This run uses the IHP SG13G2 PDK with a modified .lib file. The gates' delay, capacitance and power values were changed, so the results differ from those of the original IHP SG13G2. The other PDK files (.lef, .gds, wire RC) are unchanged.

**config.mk**
```make
export PLATFORM = ihp-sg13g2
export DESIGN_NAME = ucsbece154b_mem_arbiter
export DESIGN_NICKNAME = d
export VERILOG_FILES = /design/src/rtl/ucsbece154b_mem_arbiter.sv
export SDC_FILE = /design/constraint.sdc
export NUM_CORES = 1
export LEC_CHECK = 0
export BUFFER_PORTS_ARGS = -buffer_cell sg13g2_buf_1
export CORE_MARGIN = 22
export CORE_UTILIZATION = 25
export CTS_BUF_LIST = sg13g2_buf_4
export DETAILED_ROUTE_END_ITERATION = 6
export GPL_ROUTABILITY_DRIVEN = 0
export HOLD_SLACK_MARGIN = 0.02
export LIB_FILES = /design/modified/sg13g2_stdcell_typ_1p20V_25C.lib
export PLACE_DENSITY_LB_ADDON = 0.2
export SLEW_MARGIN = 20
export SYNTH_ARGS = -nofsm -noshare
export SYNTH_HDL_FRONTEND = slang
export SYNTH_SLANG_ARGS = --single-unit
```
**constraint.sdc**
```tcl
create_clock -name clk -period 1.1 [get_ports clk]
set_input_delay 0.165 -clock clk [delete_from_list [all_inputs] [get_ports clk]]
set_output_delay 0.165 -clock clk [all_outputs]
set_load 0.05 [all_outputs]
```
**src/rtl/ucsbece154b_mem_arbiter.sv**
```systemverilog
// Arbiter sharing one main-memory port between I-cache block refills and
// single-word D-side accesses, with round-robin tie breaking.
module ucsbece154b_mem_arbiter #(
  parameter int ADDR_WIDTH  = 32,
  parameter int DATA_WIDTH  = 32,
  parameter int BLOCK_WORDS = 4
) (
  input  logic                           clk,
  input  logic                           reset,

  input  logic                           IReq_i,
  input  logic [ADDR_WIDTH-1:0]          IAddr_i,
  output logic                           IDataValid_o,
  output logic [DATA_WIDTH-1:0]          IData_o,
  output logic [$clog2(BLOCK_WORDS)-1:0] IWordIdx_o,
  output logic                           IDone_o,

  input  logic                           DReq_i,
  input  logic                           DWe_i,
  input  logic [ADDR_WIDTH-1:0]          DAddr_i,
  input  logic [DATA_WIDTH-1:0]          DWData_i,
  output logic [DATA_WIDTH-1:0]          DRData_o,
  output logic                           DDone_o,

  output logic                           MemReq_o,
  output logic                           MemWe_o,
  output logic [ADDR_WIDTH-1:0]          MemAddr_o,
  output logic [DATA_WIDTH-1:0]          MemWData_o,
  output logic                           MemBurst_o,
  input  logic                           MemGnt_i,
  input  logic                           MemRValid_i,
  input  logic [DATA_WIDTH-1:0]          MemRData_i
);

  localparam int IDX_W = $clog2(BLOCK_WORDS);

  typedef enum logic [2:0] {
    IDLE,
    I_REQ,
    I_DATA,
    D_REQ,
    D_DATA
  } state_t;

  state_t            state;
  logic              lastGntD;
  logic [IDX_W-1:0]  wordCount;
  logic              lastBeat;

  assign lastBeat = (wordCount == IDX_W'(BLOCK_WORDS - 1));

  // lastGntD remembers who won most recently; a tie goes to the other side.
  always_ff @(posedge clk) begin
    if (reset) begin
      state     <= IDLE;
      lastGntD  <= 1'b0;
      wordCount <= '0;
    end else begin
      case (state)
        IDLE: begin
          if (IReq_i && DReq_i) begin
            if (lastGntD) begin
              state    <= I_REQ;
              lastGntD <= 1'b0;
            end else begin
              state    <= D_REQ;
              lastGntD <= 1'b1;
            end
          end else if (IReq_i) begin
            state    <= I_REQ;
            lastGntD <= 1'b0;
          end else if (DReq_i) begin
            state    <= D_REQ;
            lastGntD <= 1'b1;
          end
        end
        I_REQ: begin
          if (MemGnt_i) begin
            state     <= I_DATA;
            wordCount <= '0;
          end
        end
        I_DATA: begin
          if (MemRValid_i) begin
            if (lastBeat) begin
              wordCount <= '0;
              state     <= IDLE;
            end else begin
              wordCount <= wordCount + IDX_W'(1);
            end
          end
        end
        D_REQ: begin
          if (MemGnt_i) begin
            state <= DWe_i ? IDLE : D_DATA;
          end
        end
        D_DATA: begin
          if (MemRValid_i) begin
            state <= IDLE;
          end
        end
        default: state <= IDLE;
      endcase
    end
  end

  // Memory-side drive depends only on state and the held request inputs;
  // requester-side pulses follow the memory handshake combinationally.
  always_comb begin
    MemReq_o     = 1'b0;
    MemWe_o      = 1'b0;
    MemAddr_o    = '0;
    MemWData_o   = '0;
    MemBurst_o   = 1'b0;
    IDataValid_o = 1'b0;
    IData_o      = '0;
    IWordIdx_o   = '0;
    IDone_o      = 1'b0;
    DRData_o     = '0;
    DDone_o      = 1'b0;
    case (state)
      I_REQ: begin
        MemReq_o   = 1'b1;
        MemBurst_o = 1'b1;
        MemAddr_o  = IAddr_i;
      end
      I_DATA: begin
        if (MemRValid_i) begin
          IDataValid_o = 1'b1;
          IData_o      = MemRData_i;
          IWordIdx_o   = wordCount;
          IDone_o      = lastBeat;
        end
      end
      D_REQ: begin
        MemReq_o   = 1'b1;
        MemWe_o    = DWe_i;
        MemAddr_o  = DAddr_i;
        MemWData_o = DWData_i;
        DDone_o    = MemGnt_i && DWe_i;
      end
      D_DATA: begin
        if (MemRValid_i) begin
          DDone_o  = 1'b1;
          DRData_o = MemRData_i;
        end
      end
      default: ;
    endcase
  end

endmodule

```
**ihp-sg13g2_excerpts/config.mk**
```make
# From ihp-sg13g2/config.mk (excerpt)
# A value set with ?= is a default, which the design's own settings replace.
export DONT_USE_CELLS += \
sg13g2_lgcp_1 \
sg13g2_sighold \
sg13g2_slgcp_1 \
sg13g2_dfrbp_2
export CORE_MARGIN ?= 17.5
export PLACE_DENSITY ?= 0.65
export MIN_ROUTING_LAYER    ?= Metal2
export MAX_ROUTING_LAYER    ?= Metal5
```
**ihp-sg13g2_excerpts/tech.lef**
```lef
# From ihp-sg13g2/lef/sg13g2_tech.lef (excerpt)
LAYER Metal2
  TYPE ROUTING ;
  DIRECTION VERTICAL ;
  PITCH 0.48 ;
  WIDTH 0.20 ;
END Metal2
LAYER Metal3
  TYPE ROUTING ;
  DIRECTION HORIZONTAL ;
  PITCH 0.42 ;
  WIDTH 0.20 ;
END Metal3
LAYER Metal4
  TYPE ROUTING ;
  DIRECTION VERTICAL ;
  PITCH 0.48 ;
  WIDTH 0.20 ;
END Metal4
LAYER Metal5
  TYPE ROUTING ;
  DIRECTION HORIZONTAL ;
  PITCH 0.42 ;
  WIDTH 0.20 ;
END Metal5
# From ihp-sg13g2/lef/sg13g2_stdcell.lef (excerpt)
SITE CoreSite
  CLASS CORE ;
  SIZE 0.48 BY 3.78 ;
END CoreSite
```
**ihp-sg13g2_excerpts/setRC.tcl**
```tcl
# From ihp-sg13g2/setRC.tcl (excerpt)
# Resistance in kohm and capacitance in pF, per um of wire. Final timing uses extracted values instead.
set_layer_rc -layer Metal2 -resistance 2.53519E-03 -capacitance 1.69121E-04
set_layer_rc -layer Metal3 -resistance 1.54329E-03 -capacitance 1.82832E-04
set_layer_rc -layer Metal4 -resistance 6.31424E-04 -capacitance 1.66454E-04
set_layer_rc -layer Metal5 -resistance 6.84051E-04 -capacitance 8.57431E-05
set_wire_rc -signal -resistance 2.07259E-03 -capacitance 1.73072E-04
set_wire_rc -clock -resistance 2.48603E-03 -capacitance 1.44812E-04
```
**ihp-sg13g2_excerpts/modified/cells.lib**
```liberty
/* Modified .lib (not the original IHP SG13G2 values) */
/* Excerpt of the modified library that the flow read. It holds, for a selection of cell families,
   the type with the most instances after synthesis of the first run. It also covers part of the
   worst setup path after synthesis of the first run. Some of that path's arcs have their delay
   table, with only the index points near the path's slews and loads. Of an arc's conditions, only
   those that set its delay on the path are kept. Further tables are examples, with their first few
   index points only. Everything else is left out. */
/* /design/modified/sg13g2_stdcell_typ_1p20V_25C.lib (modified) */
library (sg13g2_stdcell_typ_1p20V_25C) {
  delay_model : table_lookup;
  capacitive_load_unit (1,pf);
  leakage_power_unit : "1pW";
  time_unit : "1ns";
  voltage_unit : "1V";
  input_threshold_pct_fall : 50;
  input_threshold_pct_rise : 50;
  nom_voltage : 1.2;
  output_threshold_pct_fall : 50;
  output_threshold_pct_rise : 50;
  slew_lower_threshold_pct_fall : 20;
  slew_lower_threshold_pct_rise : 20;
  slew_upper_threshold_pct_fall : 80;
  slew_upper_threshold_pct_rise : 80;
  power_lut_template (POWER_7x7ds1) {
    variable_1 : input_transition_time;
    variable_2 : total_output_net_capacitance;
  }
  lu_table_template (TIMING_DELAY_7x7ds1) {
    variable_1 : input_net_transition;
    variable_2 : total_output_net_capacitance;
  }
  cell (sg13g2_a21o_1) {
    area : 12.7008;
    pin (X) {
      direction : "output";
      function : "((A1*A2)+B1)";
      timing () {
        related_pin : "A2";
        timing_sense : positive_unate;
        timing_type : combinational;
        when : "!B1";
        cell_rise (TIMING_DELAY_7x7ds1) {
          index_1 ("0.174, 0.3294");
          index_2 ("0.0234, 0.039, 0.0648, 0.108");
          values ( \
            "0.224991, 0.271165, 0.346838, 0.47268", \
            "0.265488, 0.311656, 0.38724, 0.51305" \
          );
        }
      }
    }
    pin (A1) {
      direction : "input";
      capacitance : 0.00290781;
    }
    pin (A2) {
      direction : "input";
      capacitance : 0.00300385;
    }
    pin (B1) {
      direction : "input";
      capacitance : 0.00281584;
    }
  }
  cell (sg13g2_a21oi_1) {
    area : 9.072;
    cell_leakage_power : 164.847;
    pin (Y) {
      direction : "output";
      function : "!((A1*A2)+B1)";
      internal_power () {
        related_pin : "B1";
        rise_power (POWER_7x7ds1) {
          index_1 ("0.0186, 0.0966");
          index_2 ("0.001, 0.0234");
          values ( \
            "0.00238116, 0.00285625", \
            "0.00231805, 0.00259201" \
          );
        }
      }
    }
    pin (A1) {
      direction : "input";
      capacitance : 0.00322489;
    }
    pin (A2) {
      direction : "input";
      capacitance : 0.00326295;
    }
    pin (B1) {
      direction : "input";
      capacitance : 0.00307977;
    }
  }
  cell (sg13g2_and2_1) {
    area : 9.072;
    cell_leakage_power : 151.371;
    pin (X) {
      direction : "output";
      function : "(A*B)";
      timing () {
        related_pin : "B";
        timing_sense : positive_unate;
        timing_type : combinational;
        cell_rise (TIMING_DELAY_7x7ds1) {
          index_1 ("0.0966, 0.174");
          index_2 ("0.0234, 0.039, 0.0648, 0.108");
          values ( \
            "0.174842, 0.219361, 0.292439, 0.414629", \
            "0.197564, 0.242141, 0.315352, 0.437364" \
          );
        }
      }
      internal_power () {
        related_pin : "B";
        rise_power (POWER_7x7ds1) {
          index_1 ("0.0186, 0.0966, 0.174");
          index_2 ("0.001, 0.0234, 0.039");
          values ( \
            "0.0104096, 0.0109458, 0.0109489", \
            "0.0100812, 0.0105612, 0.0106895", \
            "0.0100214, 0.0104215, 0.0104678" \
          );
        }
      }
    }
    pin (A) {
      direction : "input";
      capacitance : 0.00305107;
    }
    pin (B) {
      direction : "input";
      capacitance : 0.00304334;
    }
  }
  cell (sg13g2_buf_1) {
    area : 7.2576;
    cell_leakage_power : 173.198;
    pin (X) {
      direction : "output";
      function : "A";
    }
    pin (A) {
      direction : "input";
      capacitance : 0.00248973;
    }
  }
  cell (sg13g2_buf_2) {
    area : 9.072;
    pin (X) {
      direction : "output";
      function : "A";
      timing () {
        related_pin : "A";
        timing_sense : positive_unate;
        timing_type : combinational;
        cell_rise (TIMING_DELAY_7x7ds1) {
          index_1 ("0.0186, 0.0966");
          index_2 ("0.001, 0.0468, 0.078");
          values ( \
            "0.0409299, 0.0921275, 0.124076", \
            "0.0682611, 0.120248, 0.152161" \
          );
        }
      }
    }
    pin (A) {
      direction : "input";
      capacitance : 0.00288119;
    }
  }
  cell (sg13g2_dfrbpq_1) {
    area : 48.9888;
    cell_leakage_power : 842.351;
    pin (Q) {
      direction : "output";
      function : "IQ";
      timing () {
        related_pin : "CLK";
        timing_sense : non_unate;
        timing_type : rising_edge;
        cell_rise (TIMING_DELAY_7x7ds1) {
          index_1 ("0.0186, 0.0966");
          index_2 ("0.001, 0.0234");
          values ( \
            "0.126613, 0.17946", \
            "0.157045, 0.210359" \
          );
        }
      }
    }
    pin (CLK) {
      direction : "input";
      capacitance : 0.00249271;
    }
    pin (D) {
      direction : "input";
      capacitance : 0.00127766;
    }
    pin (RESET_B) {
      direction : "input";
      capacitance : 0.00457799;
    }
    ff (IQ,IQN) {
      clear : "RESET_B'";
      clocked_on : "CLK";
      next_state : "D";
    }
  }
  cell (sg13g2_inv_1) {
    area : 5.4432;
    cell_leakage_power : 114.036;
    pin (Y) {
      direction : "output";
      function : "!(A)";
      timing () {
        related_pin : "A";
        timing_sense : negative_unate;
        timing_type : combinational;
        cell_fall (TIMING_DELAY_7x7ds1) {
          index_1 ("0.0186, 0.0966");
          index_2 ("0.001, 0.0234, 0.039");
          values ( \
            "0.0280362, 0.101729, 0.150317", \
            "0.0559547, 0.166168, 0.21923" \
          );
        }
      }
    }
    pin (A) {
      direction : "input";
      capacitance : 0.00235131;
    }
  }
  cell (sg13g2_nand2_1) {
    area : 7.2576;
    cell_leakage_power : 135.68;
    pin (Y) {
      direction : "output";
      function : "!(A*B)";
      timing () {
        related_pin : "A";
        timing_sense : negative_unate;
        timing_type : combinational;
        cell_rise (TIMING_DELAY_7x7ds1) {
          index_1 ("0.0186, 0.0966, 0.174");
          index_2 ("0.001, 0.0234, 0.039");
          values ( \
            "0.0265801, 0.101627, 0.152212", \
            "0.0511356, 0.15153, 0.20392", \
            "0.0633898, 0.19107, 0.249718" \
          );
        }
      }
      internal_power () {
        related_pin : "B";
        rise_power (POWER_7x7ds1) {
          index_1 ("0.0186, 0.0966, 0.174");
          index_2 ("0.001, 0.0234");
          values ( \
            "0.00205242, 0.00220766", \
            "0.00189191, 0.00206443", \
            "0.00201432, 0.00199954" \
          );
        }
      }
    }
    pin (A) {
      direction : "input";
      capacitance : 0.00320338;
    }
    pin (B) {
      direction : "input";
      capacitance : 0.00330571;
    }
  }
  cell (sg13g2_nor3_1) {
    area : 9.072;
    cell_leakage_power : 198.726;
    pin (Y) {
      direction : "output";
      function : "!(A+B+C)";
    }
    pin (A) {
      direction : "input";
      capacitance : 0.00313142;
    }
    pin (B) {
      direction : "input";
      capacitance : 0.00314315;
    }
    pin (C) {
      direction : "input";
      capacitance : 0.00301471;
    }
  }
  cell (sg13g2_nor3_2) {
    area : 16.3296;
    pin (Y) {
      direction : "output";
      function : "!(A+B+C)";
      timing () {
        related_pin : "C";
        timing_sense : negative_unate;
        timing_type : combinational;
        cell_rise (TIMING_DELAY_7x7ds1) {
          index_1 ("0.0186, 0.0966");
          index_2 ("0.001, 0.0468");
          values ( \
            "0.0425941, 0.233244", \
            "0.0639652, 0.260212" \
          );
        }
      }
    }
    pin (A) {
      direction : "input";
      capacitance : 0.00599008;
    }
    pin (B) {
      direction : "input";
      capacitance : 0.00598187;
    }
    pin (C) {
      direction : "input";
      capacitance : 0.00579472;
    }
  }
  cell (sg13g2_or2_1) {
    area : 9.072;
    cell_leakage_power : 230.939;
    pin (X) {
      direction : "output";
      function : "(A+B)";
      timing () {
        related_pin : "A";
        timing_sense : positive_unate;
        timing_type : combinational;
        cell_rise (TIMING_DELAY_7x7ds1) {
          index_1 ("0.0186, 0.0966");
          index_2 ("0.001, 0.0234");
          values ( \
            "0.0467844, 0.101543", \
            "0.0776302, 0.132823" \
          );
        }
      }
    }
    pin (A) {
      direction : "input";
      capacitance : 0.00254281;
    }
    pin (B) {
      direction : "input";
      capacitance : 0.00236603;
    }
  }
  cell (sg13g2_tiehi) {
    area : 7.2576;
    cell_leakage_power : 113.229;
    pin (L_HI) {
      direction : "output";
      function : "1";
    }
  }
}
```
Results with the modified .lib:
# Yosys cells after proc, flatten, opt, wreduce, memory -nomap -nowiden
# Cells that the tools add are included.
totals:
  reg_bits: 6
  mem_bits_rw: 0
  romBits: 0
  elab_cells: 58
  out_inout_bits: 136
  inputBits: 135
  n_memories: 0
  latchBits: 0
op_classes:
  n_reduce_logical: 9
  n_lt_le_gt_ge: 0
  n_bitwise: 0
  add_sub_neg: 1
  div_mod_pow: 0
  n_eq_ne: 11
  n_shift: 0
  multipliers: 0
  muxes: 34
op_table:
  columns: ["op", "n"]
  rows:
  - ["$mux 32", 4]
  - ["$pmux 32 s2", 1]
  - ["$mux 3", 9]
  - ["$pmux 3 s5", 1]
  - ["$mux 2", 6]
  - ["$mux 1", 11]
  - ["$ne 2x2->1 const B", 5]
  - ["$eq 3x2->1 const B", 2]
  - ["$reduce_and 6->1", 1]
  - ["$ne 4x4->1 const B", 1]
  - ["$pmux 2 s2", 1]
  - ["$eq 3x1->1 const B", 1]
  - ["$eq 3x3->1 const B", 1]
  - ["$logic_not 3->1", 1]
  - ["$reduce_and 3->1", 1]
  - ["$reduce_bool 3->1", 1]
  - ["$add 2x1->2 const B", 1]
  - ["$eq 2x2->1 const B", 1]
  - ["$logic_and 1x1->1", 2]
  - ["$pmux 1 s2", 1]
  - ["$reduce_and 2->1", 1]
  - ["$reduce_bool 2->1", 1]
  - ["$reduce_or 2->1", 1]

# Depth between registers and ports, before layout
# Gate-level depths: netlist of the first run.
logic_depth:
  depth_word: 4
  mapped_depth: 5
  mapped_depth_nobuf: 4

# Worst setup path after synthesis of the first run
# OpenSTA, ideal clock, no wires.
synth_path:
  path_type: "flip-flop to output port"
  from: "reg state[0]"
  to: "out DDone_o"
  path_buffers: 1
  t_arrival_ns: 0.989
  required_time_ns: 0.935
  path_stages_with_launch: 6
  slack_ns: -0.054
  path_cell_list: "dfrbpq_1 > buf_2 > inv_1 > nor3_2 > and2_1 > a21o_1"
synth_between:
  elab_chain_cells: 2
  elab_cells_between_ends: 3
  classes_between: "eq/ne: 2; mux: 1"
synth_lines:
  columns: ["item", "line", "rtl"]
  rows:
  - ["start, declared", "45", "state_t state;"]
  - ["start signal, assigned", "95", "state <= DWe_i ? IDLE : D_DATA;"]
  - ["$eq 3x3->1 or $eq 3x2->1 (tied branches)", "122", "case (state)"]
  - ["$pmux 1 s2 (*)", "122", null]
  - ["end, declared", "23", "output logic DDone_o,"]
# Mark *: on every way between the ends. The rest lies on a longest branch, timed or not.

# Worst setup path in the final report of the first run
layout_path:
  from: "reg state[0]"
  to: "out IDone_o"
layout_between:
  elab_chain_cells: 2
layout_lines:
  columns: ["item", "line", "rtl"]
  rows:
  - ["$eq 3x2->1", "122", null]
  - ["$mux 1", "122", null]
  - ["end, declared", "16", "output logic IDone_o,"]
# No other way between the ends.

# The excerpt's cells in the synthesized netlist of the first run
synth_cells_by_type:
  columns: ["cell", "n", "total_area_um2"]
  rows:
  - ["and2_1", 100, 907.2]
  - ["nand2_1", 66, 479.0]
  - ["a21oi_1", 38, 344.7]
  - ["buf_1", 17, 123.4]
  - ["nor3_1", 7, 63.5]
  - ["dfrbpq_1", 6, 293.9]
  - ["buf_2", 6, 54.4]
  - ["inv_1", 3, 16.3]
  - ["nor3_2", 1, 16.3]
  - ["a21o_1", 1, 12.7]
  - ["or2_1", 1, 9.1]
  - ["tiehi", 1, 7.3]
  - ["other types (9)", 22, 199.5]
  - ["total", 269, 2527.4]

# Cell delays on the worst setup path before layout of the first run
# OpenSTA, ideal clock, no wires.
synth_path_start:
  path_type: "flip-flop to output port"
  launch_clock_arrival_ns: 0.0000
synth_arcs:
  columns: ["cell", "pins", "edges", "input_transition_ns", "load_cap_pF", "cell_delay_ns"]
  rows:
  - ["dfrbpq_1", "CLK->Q", "rise->rise", 0.0000, 0.0054, 0.1298]
  - ["buf_2", "A->X", "rise->rise", 0.0277, 0.0310, 0.0778]
  - ["inv_1", "A->Y", "rise->fall", 0.0537, 0.0056, 0.0592]
  - ["nor3_2", "C->Y", "fall->rise", 0.0427, 0.0201, 0.1293]
  - ["and2_1", "B->X", "rise->rise", 0.1500, 0.0530, 0.2749]
  - ["a21o_1", "A2->X", "rise->rise", 0.2287, 0.0500, 0.3177]
synth_path_end:
  t_arrival_ns: 0.9887
  required_time_ns: 0.9350
  slack_ns: -0.0537

Results with the modified .lib:
==> run metrics, run 1 <==
vias per cell 4.88; clk sinks 6; Pins Over Slew Limit 0; Final Hold Viols 0; CTS Buf Count 3; Tightest Pin Transition approximately 180 ps; WP buf/inv 3; core area ~9900 µm²; Placed Instance Area between 6000 and 7000 µm²; DR DRC count 0; vias in the first global route 2654; Synth Register Bits 6; post-DP HPWL between 15000 and 20000 µm; total routed wirelength approximately 18000 µm; f_max a little over 900 MHz; CTS root buf buf_4; pwr/cell area between 200 and 300 nW/µm²; FILL cells 492; first-pass GRT wire length ~24000 µm; H-tree depth 1; Synth-to-Final Area Change 183%; initial antenna violation count 0; worst-path cell chain nand2b_2 > nor3_2 > buf_2 > buf_2 > and2_1 > and2_2 > buf_8; Seq/Total Area, Yosys between 10% and 20%; IO Port Bufs 270; CP peak stage delay 150 ps; pin count of the biggest net entering global routing 9; n_taps 0; Worst VDD drop about 3.2 mV; drt first-iter violations 155; Worst-path clk slew 20 ps; CP Max Fanout 3; Netlist cell types 21; startpoint types flop; routed via count between 2000 and 3000; Rows 26; cell mode on critical path buf_2; synthesized area 2530 µm²; latest clock arrival within the worst-skew pair about 110 ps; post-layout net count a little over 700; worst hold path class in2reg; Leak Pwr 469 nW; ANT cells 0; die width 145 µm; gate count after technology mapping 269; setup total negative slack 0 ps; final worst setup slack between 0.4 and 0.5 ps; Post-synth top cells 100 x and2_1, 66 x nand2_1, 38 x a21oi_1; Slew HR between 90 and 100%; Critical Path Sink Type output pin; status finished, final reports clean; Die Ht ~140 µm; proportion of layout cells with a drive suffix above 1 about a third; Synth Warn # 1; prevailing post-synth register cell dfrbpq_1; Final min period around 1100 ps; DIE AREA about 21000 µm²; post-route design area between 7000 and 8000 µm²; Crit Path Class reg2out; All-Layer GR Usage roughly 11%; # hold bufs at CTS 0; Initial Utilization 25.6%; pre-CTS WS -3.39 ps; Pre-Repair DR Iteration Count 4; Arrival @ worst endpoint a little over 900 ps; max-fanout violation count 0; family with the most delay on the worst path simple AND/OR/NAND/NOR gates; Max Root-Sink Buffers 2; Pwr Total about 2.1 mW; RSZ-0062 raised after global routing yes; number of I/O pins between 200 and 300; Final Util between 70% and 80%; DR WL/cell between 30 and 40 µm; post-synth top area share between 30% and 40%; Clock Skew about 2.9 ps; top-count cell post-synth and2_1; final worst-path cycle share between 90% and 100%; global route overflow 0; largest cells by area after synthesis and2_1 36%, nand2_1 19%, a21oi_1 14%; TritonCTS clock tree built; slowest CP cell dfrbpq_2; post-route ant nets 0; Critical Path RT ~940 ps; leading area contributor after synthesis and2_1; Syn Area/Cell about 9.4 µm²; max-cap viol count 0; Setup Viol. Count Final 0
==> layer usage <==
layer / track usage [%] / wire length [µm] / vias up
Metal1: - / - / 1447
Metal2: 30.8 / 10400 / 1271
Metal3: 14.7 / 6560 / 74
Metal4: 0.0660 / 517 / 0
Metal5: 0 / 0 / -
==> timing repair <==
item / CTS / global route
gates resized for setup: 21 / 27
endpoints found under the hold margin: 0 / 0
pin swaps: 6 / 12
setup buffers: 4 / 5
endpoints found under the setup margin: 56 / 92
==> worst reg2reg max path: cells and delay by family, from the launching register on <==
kind | cells | stage delay, ps
AND/OR/NAND/NOR | 2 | 230
AO/OA/AOI/OAI | 2 | 160
buffers and inverters | 3 | 220
flip-flops | 1 | 150
==> sequential cells by signal (all words and copies together) (netlist names) <==
| signal | count |
|---|---|
| state | 3 |
| wordCount | 2 |
| lastGntD | 1 |
==> path summary, 6_finish.rpt <==
kind	from	end	slack (ps)	cells after the start
max	state[0]$_SDFFE_PP0P_	IDone_o	0.4	7
min	reset	wordCount[1]$_SDFFE_PP0P_	230	2
max reg2reg	state[0]$_SDFFE_PP0P_	wordCount[1]$_SDFFE_PP0P_	240	7
min reg2reg	lastGntD$_SDFFE_PP0P_	lastGntD$_SDFFE_PP0P_	250	2
==> cells in the final DEF, fill, tap and decap left out, types with 4 or more instances in the layout <==
cell / instances
nor2b_1: 4
nand2_1: 60
buf_8: 137
buf_4: 8
nor2_1: 5
buf_2: 14
and2_2: 5
and2_1: 95
nor3_1: 6
nand2_2: 6
a21oi_2: 12
dfrbpq_1: 4
a21oi_1: 26
buf_1: 162
tiehi: 6
==> logic make-up after synthesis <==
family                 count (synthesis)  synth area share [%]
AO/OA/AOI/OAI                         41                  15.1
buffers and inverters                 27                  7.97
flip-flops                             6                  11.6
other                                  1                 0.287
AND/OR/NAND/NOR                      194                  65.0
==> final cells by class <==
type	count	area, µm²	area share (%)
timing repair buffer	318	4610	64.3
tie	6	43.5	0.608
clock buffer	3	43.5	0.608
sequential	6	298	4.16
multi-input combinational	235	2140	29.9
inverter	4	27.2	0.380
==> per-stage QoR <==
step	hold WS [ps]	instances
floorplan	212	274
finish	231	572
global route	236	572
global placement	240	561
CTS	226	568
detailed placement	247	561
==> power breakdown <==
group | switching, mW | internal [mW]
Combinational | 0.775 | 0.722
Sequential | 0.0103 | 0.380
Clock | 0.0560 | 0.115
Total | 0.842 | 1.22
No activity file was read; power rests on OpenSTA's default activity.
==> run 2: changes to the inputs <==
--- a/config.mk
+++ b/config.mk
@@ -13,7 +13,7 @@
 export GPL_ROUTABILITY_DRIVEN = 0
 export HOLD_SLACK_MARGIN = 0.02
 export LIB_FILES = /design/modified/sg13g2_stdcell_typ_1p20V_25C.lib
-export PLACE_DENSITY_LB_ADDON = 0.2
+export PLACE_DENSITY_LB_ADDON = 0.05
 export SLEW_MARGIN = 20
 export SYNTH_ARGS = -nofsm -noshare
 export SYNTH_HDL_FRONTEND = slang
Results with the modified .lib:
==> run 2 against run 1 <==
Compared with the run above: first-iteration DRC count decreased by 5.8%; critical path depth unchanged; total power decreased by 1.5%; non-clock buffer count increased by 2; combinational power about the same; worst hold slack got worse by 4.7 ps; clock skew decreased by 2.7 ps.
==> run metrics, run 2 (synthesis gave the netlist of run 1 again) <==
status finished, final reports clean; startpoint types flop; core area 9860 µm² (unchanged); total routed wirelength 17600 µm (+0.33%); Leak Pwr 460 nW (-1.9%); most frequent cells in the layout 162 x buf_1, 141 x buf_8, 91 x and2_1; max-cap viol count 0 (unchanged); Worst R2R Path Depth 6 (-1); worst-path cell chain nand2b_2 > nor3_2 > buf_2 > buf_1 > and2_1 > and2_2 > buf_8; pin count of the biggest net entering global routing 9 (unchanged); drt first-iter violations 146 (-5.8%); latest clock arrival within the worst-skew pair 110 ps (about the same); Clock Skew 0.133 ps (-2.72 ps); vias in the first global route 2603 (-1.9%); Worst VDD drop 4.86 mV (+50%); Critical Path RT 940 ps (about the same); worst hold path class in2reg; All-Layer GR Usage 11.0% (+0.12 points); vias per cell 4.88 (about the same); Inst Count DP 563 (+0.36%); WP buf/inv 3 (unchanged); Max Root-Sink Buffers 2 (unchanged); GRT Metal3 Usage 15.3% (+0.56 points); first-pass GRT wire length 24100 µm (-1.2%); slowest CP cell dfrbpq_2; Pins Over Slew Limit 0 (unchanged); clk sinks 6 (unchanged); global route hottest layer Metal2; global route overflow 0 (unchanged); Crit Path Class reg2out; initial antenna violation count 0 (unchanged); Hold Path Stages 2 (unchanged); CTS Buf Count 3 (unchanged); DR WL/cell 30.6 µm (about the same); Metal4 Use GR 0.594% (+0.53 points); ANT cells 0 (unchanged); DIE AREA 20900 µm² (unchanged); post-layout net count 711 (+0.28%); Final Hold Viols 0 (unchanged); Die Ht 145 µm (unchanged); pwr/cell area 283 nW/µm² (-1.7%); CP Max Fanout 5 (+2); number of flip-flops in the largest register 3 (unchanged); routed via count 2803 (+0.39%); Critical Path Stages 7 (unchanged); Critical Path Sink Type output pin; Worst-path clk slew 20 ps (about the same); final worst setup slack 36.6 ps (+36.2 ps); max-fanout violation count 0 (unchanged); Slew HR 94.7% (+1.8 points); n_taps 0 (unchanged); TritonCTS clock tree built; Tightest Pin Transition 134 ps (-44.5 ps); final worst-path cycle share 96.7% (-3.3 points); H-tree depth 1 (unchanged); non-filler cells, final 574 (+0.35%); Final min period 1060 ps (-36.2 ps); largest reg by FF count state; IO Port Bufs 270 (unchanged); CP peak stage delay 160 ps (about the same); post-DP HPWL 16200 µm (+1.8%); f_max 940 MHz (+3.4%); Initial Utilization 25.6% (unchanged); DR DRC count 0 (unchanged); Rows 26 (unchanged); Synth-to-Final Area Change 184%; commonest non-fill, non-tap cell in the layout buf_1; setup total negative slack 0 ps (unchanged); FILL cells 510 (+3.7%); die width 145 µm (unchanged); post-route ant nets 0 (unchanged); CTS root buf buf_4; Final Util 72.8% (+0.15 points); number of I/O pins 271 (unchanged); GR Layer Usage Metal2 30.1% (-0.70 points); FF-to-FF setup slack 300 ps (+60 ps); RSZ-0062 raised after global routing yes; Arrival @ worst endpoint 900 ps (-30 ps); pre-CTS WS 31.7 ps (+35.0 ps); family with the most delay on the worst path simple AND/OR/NAND/NOR gates; Pre-Repair DR Iteration Count 4 (unchanged); Largest regs state: 3 flops, wordCount: 2 flops, lastGntD: 1 flops; Setup Viol. Count Final 0 (unchanged); proportion of layout cells with a drive suffix above 1 32.6% (-0.81 points)
## run 2: worst paths after layout
check,start,endpoint
min reg2reg,state[2]$_SDFFE_PP0P_,state[0]$_SDFFE_PP0P_
min,reset,state[2]$_SDFFE_PP0P_
max reg2reg,state[0]$_SDFFE_PP0P_,wordCount[1]$_SDFFE_PP0P_
max,state[0]$_SDFFE_PP0P_,IDone_o
## run 2: cell type report
class | instances | area (µm²) | area share, %
sequential | 6 | 299 | 4.17
timing repair buffer | 320 | 4660 | 65.0
inverter | 4 | 27.2 | 0.379
tie | 6 | 43.5 | 0.607
clock buffer | 3 | 43.5 | 0.607
multi-input combinational | 235 | 2100 | 29.3
## run 2: power by group
group          switching [mW]  total, mW  internal (mW)
Sequential             0.0129      0.394          0.382
Clock                  0.0502      0.166          0.115
Combinational           0.756       1.47          0.713
## run 2: per-stage QoR
step	hold slack [ps]	total power, mW	area (µm²)
6_report	226	2.03	7170
3_3_place_gp	240	1.80	6940
2_1_floorplan	212	1.03	2570
4_1_cts	218	2.00	7030
3_5_place_dp	254	1.81	6940
5_1_grt	234	2.12	7170
## run 2: worst reg2reg max path: stages (launching register included)
cell and delay (ps):
dfrbpq_2 160, buf_1 50, buf_1 90, nor2b_1 120
nor2b_1 120, a22oi_1 70, a21oi_1 90
## run 2: repair_timing
item                       CTS  global route
gates resized for setup      7            30
setup buffers                3             5
hold buffers                 0             0
pin swaps                    1            15
setup endpoints to repair   89            94
## run 2: per-layer routing
layer	wire length (µm)	up-vias
Metal3	6860	75
Metal4	656	0
Metal5	0	-
Metal2	10000	1275
Metal1	-	1453
==> run 3: changes to the inputs <==
--- a/config.mk
+++ b/config.mk
@@ -6,6 +6,7 @@
 export NUM_CORES = 1
 export LEC_CHECK = 0
 export BUFFER_PORTS_ARGS = -buffer_cell sg13g2_buf_1
+export CORE_ASPECT_RATIO = 1.75
 export CORE_MARGIN = 22
 export CORE_UTILIZATION = 25
 export CTS_BUF_LIST = sg13g2_buf_4
Results with the modified .lib:
==> run 3 against run 2 <==
Compared with the run above: sequential share of layout area grew 0.088 points; routed wire length is 9.6% lower; register-to-register slack is essentially flat; via count shrank 5.7%; utilization shrank 2.7 points; combinational power down 3%; critical path depth fell by 1; critical endpoint is now MemAddr_o[28]; largest cell class unchanged; largest power group unchanged.
==> run metrics, run 3 (synthesis gave the netlist of run 1 again) <==
status finished, final reports clean; Initial Utilization 25.2% (-0.45 points); Crit Path Class reg2out; Leak Pwr 501 nW (+8.8%); DR DRC count 0 (unchanged); Arrival @ worst endpoint 910 ps (about the same); vias in the first global route 2499 (-4.0%); total routed wirelength 15900 µm (-9.6%); max-cap viol count 0 (unchanged); Clock Skew 2.86 ps (+2.73 ps); Largest regs state: 3 flops, wordCount: 2 flops, lastGntD: 1 flops; number of I/O pins 271 (unchanged); Max Root-Sink Buffers 2 (unchanged); startpoint types flop; global route overflow 0 (unchanged); first-pass GRT wire length 21800 µm (-9.5%); # hold bufs at CTS 0 (unchanged); drt first-iter violations 107 (-27%); routed via count 2642 (-5.7%); DR WL/cell 28.0 µm (-8.4%); area of the multi-input gates 2080 µm² (-1.1%); pin count of the biggest net entering global routing 9 (unchanged); FILL cells 523 (+2.5%); largest reg by FF count state; Final min period 1070 ps (+9.86 ps); H-tree depth 1 (unchanged); proportion of layout cells with a drive suffix above 1 30.7% (-1.8 points); Tightest Pin Transition 163 ps (+29.5 ps); All-Layer GR Usage 9.84% (-1.2 points); post-route design area 7030 µm² (-2.1%); CTS Buf Count 3 (unchanged); Synth-to-Final Area Change 178%; max-fanout violation count 0 (unchanged); Die Ht 177 µm (+22%); Pins Over Slew Limit 0 (unchanged); Worst-path clk slew 20 ps (about the same); clk sinks 6 (unchanged); CTS root buf buf_4; CP peak stage delay 170 ps (about the same); pwr/cell area 283 nW/µm² (about the same); f_max 932 MHz (-0.92%); IO Port Bufs 270 (unchanged); Critical Path Sink Type output pin; DIE AREA 21200 µm² (+1.7%); ANT cells 0 (unchanged); RSZ-0062 raised after global routing yes; slowest CP cell dfrbpq_2; Placed Instance Area 6830 µm² (-1.5%); Setup Viol. Count Final 0 (unchanged); post-DP HPWL 14900 µm (-7.9%); Critical Path RT 940 ps (about the same); Slew HR 93.5% (-1.2 points); Final Hold Viols 0 (unchanged); cell mode on critical path buf_1; Seq. cell area 299 µm² (unchanged); Pre-Repair DR Iteration Count 4 (unchanged); setup total negative slack 0 ps (unchanged); latest clock arrival within the worst-skew pair 120 ps (about the same); worst hold path class in2reg; n_taps 0 (unchanged); core area 10000 µm² (+1.8%); commonest non-fill, non-tap cell in the layout buf_1; die width 120 µm (-17%); post-layout net count 703 (-1.1%); CP Max Fanout 8 (+3); post-route ant nets 0 (unchanged); Worst VDD drop 5.09 mV (+4.6%); most frequent cells in the layout 159 x buf_1, 137 x buf_8, 97 x and2_1; Rows 35 (+35%); TritonCTS clock tree built; Pwr Total 1.99 mW (-2.1%); final worst-path cycle share 97.6% (+0.90 points); number of flip-flops in the largest register 3 (unchanged); initial antenna violation count 0 (unchanged); vias per cell 4.67 (-4.4%); worst-path cell chain buf_1 > nand2b_1 > buf_2 > buf_1 > a21oi_1 > buf_8
run 3: cell count changes in the layout (fill, tap and decap cells not counted), moves of 3 or more:
cell    delta
and2_2     -6
buf_1      -3
and2_1     +6
buf_8      -4
run 3: area by class of cell:
type | instances | area share [%]
tie cells | 6 | 0.620
repair buffers | 312 | 64.6
clock buffers | 3 | 0.620
multi-input cells | 235 | 29.5
inverters | 4 | 0.387
flip-flops and latches | 6 | 4.26
run 3: metrics by stage:
step	worst slack [ps]	std cells	util, %	hold slack, ps
global placement	87.0	557	68.1	243
detailed placement	52.4	557	68.1	248
finish	26.7	566	70.0	212
global route	-33.4	566	70.0	222
CTS	1.02	560	68.6	219
floorplan	2.86	274	-	212
run 3: worst max-delay path, delay by kind of cell, from the launching register on:
family          cells  cell delay (ps)
compound gates      1              150
simple gates        1              100
flops               1              170
buf+inv             4              370
run 3: path summary, 6_finish.rpt:
check,start,to,slack (ps),depth (start not counted)
max,state[2]$_SDFFE_PP0P_,MemAddr_o[28],30,6
min,reset,wordCount[1]$_SDFFE_PP0P_,210,2
max reg2reg,state[0]$_SDFFE_PP0P_,wordCount[1]$_SDFFE_PP0P_,300,6
min reg2reg,lastGntD$_SDFFE_PP0P_,lastGntD$_SDFFE_PP0P_,250,2
run 3: report_power, final:
group / switching, mW / total [mW] / internal [mW]
combinational: 0.734 / 1.42 / 0.689
sequential: 0.0129 / 0.394 / 0.381
clock: 0.0540 / 0.170 / 0.115
total: 0.801 / 1.99 / 1.19
run 3: per-layer routing:
layer   wire length [µm]  up-vias  GRT usage [%]
Metal2              9450     1170           27.8
Metal1                 -     1436              -
Metal3              6250       36           13.3
Metal5                 0        -              0
Metal4               169        0              0
run 3: repair_timing:
| action | CTS | global route |
|---|---|---|
| resized for setup | 6 | 19 |
| pin swaps | 1 | 7 |
| cloned | 0 | 0 |
| setup buffers | 0 | 6 |
| endpoints found under the setup margin | 66 | 83 |
